[src/rtl/seq_alu.sv]
// seq_alu: multi-cycle ALU with a READY/START/DONE handshake.
//
// Single-cycle ops (FWD, ADD, AND, OR, SUB, reserved codes) complete on the accept edge.
// Shifts and rotate move one bit per edge. MUL is shift-add over WIDTH edges, one
// multiplier bit per edge. The accept edge performs the first step, so an n-step op shows
// DONE n cycles after it is accepted.
//
// Ports:
//   CLK     - clock, rising edge
//   RESET   - synchronous, active-low reset
//   START   - request, taken only while READY=1
//   SELECT  - operation code, sampled on accept
//   DATA1   - operand A, sampled on accept
//   DATA2   - operand B / shift amount, sampled on accept
//   READY   - block can accept a request this cycle
//   DONE    - one-cycle pulse: RESULT and flags were just updated
//   RESULT  - registered result, held until the next DONE
//   ZERO    - registered: last written RESULT was zero
//   CARRY   - registered: ADD carry-out, SUB not-borrow, 0 otherwise
//   ILLEGAL - registered: last completed op used a reserved SELECT
module seq_alu #(
  parameter int unsigned WIDTH = 8,
  parameter int unsigned SHW   = $clog2(WIDTH)
) (
  input  logic             CLK,
  input  logic             RESET,
  input  logic             START,
  input  logic [3:0]       SELECT,
  input  logic [WIDTH-1:0] DATA1,
  input  logic [WIDTH-1:0] DATA2,
  output logic             READY,
  output logic             DONE,
  output logic [WIDTH-1:0] RESULT,
  output logic             ZERO,
  output logic             CARRY,
  output logic             ILLEGAL
);

  localparam logic [3:0] OpFwd = 4'h0;
  localparam logic [3:0] OpAdd = 4'h1;
  localparam logic [3:0] OpAnd = 4'h2;
  localparam logic [3:0] OpOr  = 4'h3;
  localparam logic [3:0] OpSub = 4'h4;
  localparam logic [3:0] OpSll = 4'h5;
  localparam logic [3:0] OpSrl = 4'h6;
  localparam logic [3:0] OpSra = 4'h7;
  localparam logic [3:0] OpRor = 4'h8;
  localparam logic [3:0] OpMul = 4'h9;

  localparam logic [SHW:0] MulSteps = (SHW+1)'(WIDTH);
  localparam logic [SHW:0] OneStep  = (SHW+1)'(1);

  typedef enum logic [1:0] {StIdle, StShift, StMul} state_e;

  state_e           state_q, state_d;
  logic [3:0]       sel_q, sel_d;
  logic [WIDTH-1:0] work_q, work_d;     // shift operand, or multiplicand for MUL
  logic [WIDTH-1:0] mplier_q, mplier_d;
  logic [WIDTH-1:0] acc_q, acc_d;
  logic [SHW:0]     cnt_q, cnt_d;       // steps still to perform, including this edge's
  logic [WIDTH-1:0] result_q, result_d;
  logic             zero_q, zero_d;
  logic             carry_q, carry_d;
  logic             illegal_q, illegal_d;
  logic             done_q, done_d;

  logic             accept;
  logic [3:0]       op;
  logic [WIDTH-1:0] src, mpl, acc, shifted, acc_next;
  logic [SHW:0]     steps;
  logic             last, is_shift;
  logic [WIDTH:0]   sum;
  logic             fin, fin_carry, fin_illegal;
  logic [WIDTH-1:0] fin_res;

  assign accept = (state_q == StIdle) && START;

  // Operands of the current step: live inputs on the accept edge, latched copies after.
  always_comb begin
    if (state_q == StIdle) begin
      op    = SELECT;
      src   = DATA1;
      mpl   = DATA2;
      acc   = '0;
      steps = (SELECT == OpMul) ? MulSteps : {1'b0, DATA2[SHW-1:0]};
    end else begin
      op    = sel_q;
      src   = work_q;
      mpl   = mplier_q;
      acc   = acc_q;
      steps = cnt_q;
    end
  end

  assign is_shift = op inside {OpSll, OpSrl, OpSra, OpRor};
  assign last     = (steps == OneStep);
  assign acc_next = acc + (mpl[0] ? src : '0);

  always_comb begin
    case (op)
      OpSll:   shifted = {src[WIDTH-2:0], 1'b0};
      OpSrl:   shifted = {1'b0, src[WIDTH-1:1]};
      OpSra:   shifted = {src[WIDTH-1], src[WIDTH-1:1]};
      default: shifted = {src[0], src[WIDTH-1:1]};
    endcase
  end

  // SUB as A + ~B + 1 so the carry-out reads as "no borrow".
  always_comb begin
    if (op == OpSub) begin
      sum = {1'b0, src} + {1'b0, ~mpl} + (WIDTH+1)'(1);
    end else begin
      sum = {1'b0, src} + {1'b0, mpl};
    end
  end

  // State register.
  always_ff @(posedge CLK) begin
    if (!RESET) begin
      state_q <= StIdle;
    end else begin
      state_q <= state_d;
    end
  end

  // Next-state logic.
  always_comb begin
    state_d = state_q;
    unique case (state_q)
      StIdle: begin
        if (START) begin
          if (SELECT == OpMul) begin
            state_d = StMul;
          end else if (is_shift && (steps != '0) && !last) begin
            state_d = StShift;
          end
        end
      end
      StShift, StMul: begin
        if (last) state_d = StIdle;
      end
      default: state_d = StIdle;
    endcase
  end

  // Datapath next-state.
  always_comb begin
    sel_d       = sel_q;
    work_d      = work_q;
    mplier_d    = mplier_q;
    acc_d       = acc_q;
    cnt_d       = cnt_q;
    result_d    = result_q;
    zero_d      = zero_q;
    carry_d     = carry_q;
    illegal_d   = illegal_q;
    done_d      = 1'b0;
    fin         = 1'b0;
    fin_res     = result_q;
    fin_carry   = 1'b0;
    fin_illegal = 1'b0;

    if (accept) sel_d = SELECT;

    if (accept || (state_q != StIdle)) begin
      if (is_shift) begin
        if (steps == '0) begin
          fin     = 1'b1;
          fin_res = src;
        end else if (last) begin
          fin     = 1'b1;
          fin_res = shifted;
        end else begin
          work_d = shifted;
          cnt_d  = steps - OneStep;
        end
      end else if (op == OpMul) begin
        if (last) begin
          fin     = 1'b1;
          fin_res = acc_next;
        end else begin
          work_d   = {src[WIDTH-2:0], 1'b0};
          mplier_d = {1'b0, mpl[WIDTH-1:1]};
          acc_d    = acc_next;
          cnt_d    = steps - OneStep;
        end
      end else begin
        fin = 1'b1;
        case (op)
          OpFwd: fin_res = mpl;
          OpAdd, OpSub: begin
            fin_res   = sum[WIDTH-1:0];
            fin_carry = sum[WIDTH];
          end
          OpAnd: fin_res = src & mpl;
          OpOr:  fin_res = src | mpl;
          default: begin
            fin_res     = result_q;
            fin_illegal = 1'b1;
          end
        endcase
      end
    end

    if (fin) begin
      result_d  = fin_res;
      zero_d    = (fin_res == '0);
      carry_d   = fin_carry;
      illegal_d = fin_illegal;
      done_d    = 1'b1;
    end
  end

  always_ff @(posedge CLK) begin
    if (!RESET) begin
      sel_q     <= '0;
      work_q    <= '0;
      mplier_q  <= '0;
      acc_q     <= '0;
      cnt_q     <= '0;
      result_q  <= '0;
      zero_q    <= 1'b1;
      carry_q   <= 1'b0;
      illegal_q <= 1'b0;
      done_q    <= 1'b0;
    end else begin
      sel_q     <= sel_d;
      work_q    <= work_d;
      mplier_q  <= mplier_d;
      acc_q     <= acc_d;
      cnt_q     <= cnt_d;
      result_q  <= result_d;
      zero_q    <= zero_d;
      carry_q   <= carry_d;
      illegal_q <= illegal_d;
      done_q    <= done_d;
    end
  end

  // Outputs.
  always_comb begin
    READY   = (state_q == StIdle);
    DONE    = done_q;
    RESULT  = result_q;
    ZERO    = zero_q;
    CARRY   = carry_q;
    ILLEGAL = illegal_q;
  end

endmodule

[config.mk]
export PLATFORM = ihp-sg13g2
export DESIGN_NAME = seq_alu
export DESIGN_NICKNAME = d
export VERILOG_FILES = /design/src/rtl/seq_alu.sv
export SDC_FILE = /design/constraint.sdc
export NUM_CORES = 1
export LEC_CHECK = 0
export BUFFER_PORTS_ARGS = -buffer_cell sg13g2_buf_2
export CELL_PAD_IN_SITES_DETAIL_PLACEMENT = 1
export CELL_PAD_IN_SITES_GLOBAL_PLACEMENT = 1
export CORE_ASPECT_RATIO = 0.8
export CORE_MARGIN = 35
export CORE_UTILIZATION = 53
export CTS_BUF_LIST = sg13g2_buf_8
export DETAILED_ROUTE_END_ITERATION = 8
export GPL_TIMING_DRIVEN = 1
export HOLD_SLACK_MARGIN = 0.15
export PLACE_DENSITY = 0.95
export SYNTH_ARGS = -nofsm -noshare
export SYNTH_HDL_FRONTEND = slang
export SYNTH_SLANG_ARGS = --single-unit
[constraint.sdc]
create_clock -name CLK -period 3.3 [get_ports CLK]
set_input_delay 0.33 -clock CLK [delete_from_list [all_inputs] [get_ports CLK]]
set_output_delay 0.33 -clock CLK [all_outputs]
set_load 0.01 [all_outputs]
==> impl_results.md <==
- Status: finished, final reports clean
- CTS sink cnt: 45
- Sequential Area: around 0.0022 mm2
- Die Wd: between 200 and 250 um
- Mapped cell area: between 0.008 and 0.009 mm2
- Post-Route WL: ~26,000 um
- Sequential share of the synthesized area: 0.246
- Initial DRC Count: 478
- CP Launch Point: state_q[1]$_SDFFE_PN0P_
- GRT overflow: 0
- PortBufs: 35
- Nets@finish: around 810
- Initial Utilization: 0.544
- Cells after synthesis: 717
- Switch Pwr: 0.465 mW
- DR WL/cell: between 30 and 40 um
- H-tree depth: 3
- YS warnings: 1
- Footprint of the multi-input gates: ~0.006 mm2
- RSZ-0062 raised after global routing: no
- Final Util: 0.578
- CP bufs+invs: 4
- CP peak stage delay: about 0.26 ns
- Share of cells above drive strength 1: 0.0690
- Vias in the first global route: approximately 5,500
- WL Metal4: about 2600 um
- Worst Path Max Fanout: 8
- Largest net degree at the start of global routing: 9
- Drc violations: 0
- Clk buf depth: 2
- Hold depth: 2
- CP required: roughly 3.4 ns
- Initial antenna violation count: 0
- Post-Syn Area per Cell: around 12 um2
- Later-pin clock latency in the skew report: 0.18 ns
- Post-cts gate resize count: 0
- Top sig layer: Metal5
- Antenna Nets Post-Route: 0
- Final-report hold violation count: 0
- WP data arrival: between 2 and 3 ns
- Die Y: 186 um
- Reg power frac: 0.494
- Worst-path clk slew: about 0.03 ns
- Worst Setup End Kind: flop
- CP Class: reg -> reg
- Pins over their fanout limit: 0
- Maximum VDD drop: just under 3 mV
- Clock share of power: 0.229
- Layout Area Growth over Synthesis: 6.08%
- Startpoint Class: flop
- Total GRT Usage: 0.0850
- Reg-to-reg endpoint: ZERO$_SDFFE_PN1P_
- Fin crit period: 2.95 ns
- Worst clock skew: just over 0.005 ns
- Post-CTS Setup Bufs: 0
- Die footprint: 0.0401 mm2
- Number of synthesized register bits: 45
- Largest cells by area after synthesis: dfrbpq_1 (25%), mux2_1 (11%), nand2_1 (7.9%)
- Top-area cell type share of the netlist area: 0.246
- CTS buffer count: 9
- First-pass GRT wire length: approximately 39,000 um
- DRT Pass-1 Iters: 5
- Dpl cell area: slightly above 0.009 mm2
- CP max stage cell: or2_2
- Most frequent cell after synthesis: nand2_1
- GPL Wtd Cong: 0.559
- WL Metal2: between 10,000 and 15,000 um
- Hold wc startpoint: CARRY$_SDFFE_PN0P_
- CP top delay family: simple AND/OR/NAND/NOR gates
- Vias/cell: about 7
- Synth area leader: dfrbpq_1
- CTS tree: built
- Routed Metal3 length: approximately 11,000 um
- Least-Margin Pin Slew: roughly 0.53 ns
- Leakage power: around 380 nW
- Final Instance Area: between 0.009 and 0.01 mm2
- DP HPWL: 20,200 um
- Final period util: 0.893
- Most frequent cells after synthesis: nand2_1 (97), a21oi_1 (72), o21ai_1 (70)
- Worst R2R Setup Slack: between 0.3 and 0.4 ns
- Most common flop cell mapped by yosys: dfrbpq_1
- Io pins: 36
- CTS root buf: buf_8
- Int Pwr: approximately 1.1 mW
- Min-delay worst type: reg -> reg
- Row Count: 30
- Hold EP: CARRY$_SDFFE_PN0P_
- R2R cell count: 15
- Distinct cells, synth: 36
- Tapcells: 0
- Setup TNS Final: 0 ns
- Fill count: roughly 1,300
- Slew Limit Fails: 0
- Final setup violation count: 0
- Diode count: 0
- CTS Hold Bufs: 0
- R2r startpoint: state_q[1]$_SDFFE_PN0P_
- Core Area: 0.0164 mm2
- Combinational power share: 0.276
- Max-cap violation count: 0
- Max Clk Rate: 339 MHz
- Sw frac: 0.289
- Power per cell area: between 150 and 200 mW/mm2
- Cells along the critical path: or2_2 > inv_16 > buf_2 > buf_1 > buf_1 > mux2_1 > a22oi_1 > and2_1 > a21o_1 > nand3_1 > a221oi_1 > a221oi_1 > nor4_2 > nand4_1 > o21ai_1
- Rel. slew slack: 0.790
- Via Count: 5,575
## through the flow
stage / hold WS, ns / power, mW / setup WS (ns) / std cells
after CTS: 0.297 / 1.60 / 0.449 / 783
after detailed placement: 0.287 / 1.23 / 0.580 / 771
after floorplan: 0.267 / 1.12 / 1.22 / 761
after global placement: 0.284 / 1.21 / 0.780 / 771
after global routing: 0.325 / 1.67 / 0.175 / 783
final: 0.293 / 1.61 / 0.352 / 783
## sequential cells by signal, summed over array words and instances, names as in the netlist, 2 cells and up
register  flops
work_q        8
mplier_q      7
sel_q         4
RESULT        8
cnt_q         4
state_q       2
acc_q         8
## layout by cell type, fill, tap and decap left out, types with 3 or more instances in the layout
cell type / count
a221oi_1: 19
and2_1: 19
nor2b_1: 19
a21o_1: 18
a22oi_1: 19
or2_1: 9
nand3_1: 23
buf_8: 9
nand4_1: 9
nand3b_1: 4
nor3_1: 13
buf_2: 36
a21oi_1: 72
nor4_1: 8
and3_1: 3
buf_1: 44
nand2b_1: 18
xor2_1: 10
xnor2_1: 19
mux2_1: 54
o21ai_1: 70
nor4_2: 4
tiehi: 45
nor2_1: 59
nand2_1: 97
dfrbpq_1: 45
inv_1: 30
## layout make-up
cell class | instances | share of cell area
inverter | 28 | 0.0191
timing repair buffer | 80 | 0.0680
sequential | 45 | 0.232
tie | 45 | 0.0344
clock inverter | 3 | 0.00172
multi-input combinational | 573 | 0.622
clock buffer | 9 | 0.0224
## power by group through the flow
| stage | clock, mW | combinational, mW | sequential (mW) |
|---|---|---|---|
| global route | 0.396 | 0.478 | 0.799 |
| detailed placement | 0 | 0.424 | 0.804 |
| finish | 0.370 | 0.445 | 0.797 |
| global placement | 0 | 0.406 | 0.802 |
| floorplan | 0 | 0.321 | 0.796 |
| CTS | 0.377 | 0.432 | 0.796 |
## worst register-to-register path, stage by stage, from the launching register on
cell	delay, ns
dfrbpq_1	0.24
or2_2	0.26
inv_16	0.05
buf_2	0.14
buf_1	0.20
buf_1	0.21
mux2_1	0.22
a22oi_1	0.14
and2_1	0.16
a21o_1	0.12
nand3_1	0.19
a221oi_1	0.23
a221oi_1	0.14
nor4_2	0.22
nand4_1	0.18
o21ai_1	0.11
## logic make-up after synthesis
group           count (synthesis)  share of synthesized area
compound gates                198                      0.223
flops                          45                      0.246
mux                            55                      0.112
simple gates                  291                      0.278
buf+inv                        98                     0.0929
xor+xnor                       29                     0.0470
other cells                     1                   0.000811
## how the worst max path moves through the flow
| stage | cells after the start | to |
|---|---|---|
| after floorplan | 14 | ZERO$_SDFFE_PN1P_ |
| after global placement | 13 | ZERO$_SDFFE_PN1P_ |
| after detailed placement | 14 | ZERO$_SDFFE_PN1P_ |
| after CTS | 15 | ZERO$_SDFFE_PN1P_ |
| after global routing | 15 | ZERO$_SDFFE_PN1P_ |
| final | 15 | ZERO$_SDFFE_PN1P_ |
## per-layer routing
layer   global-route usage  vias to the layer above
Metal3               0.134                      389
Metal4             0.00714                       11
Metal5                   0                        -
Metal2               0.208                     2580
Metal1                   -                     2595
(Power assumes the default switching activity.)
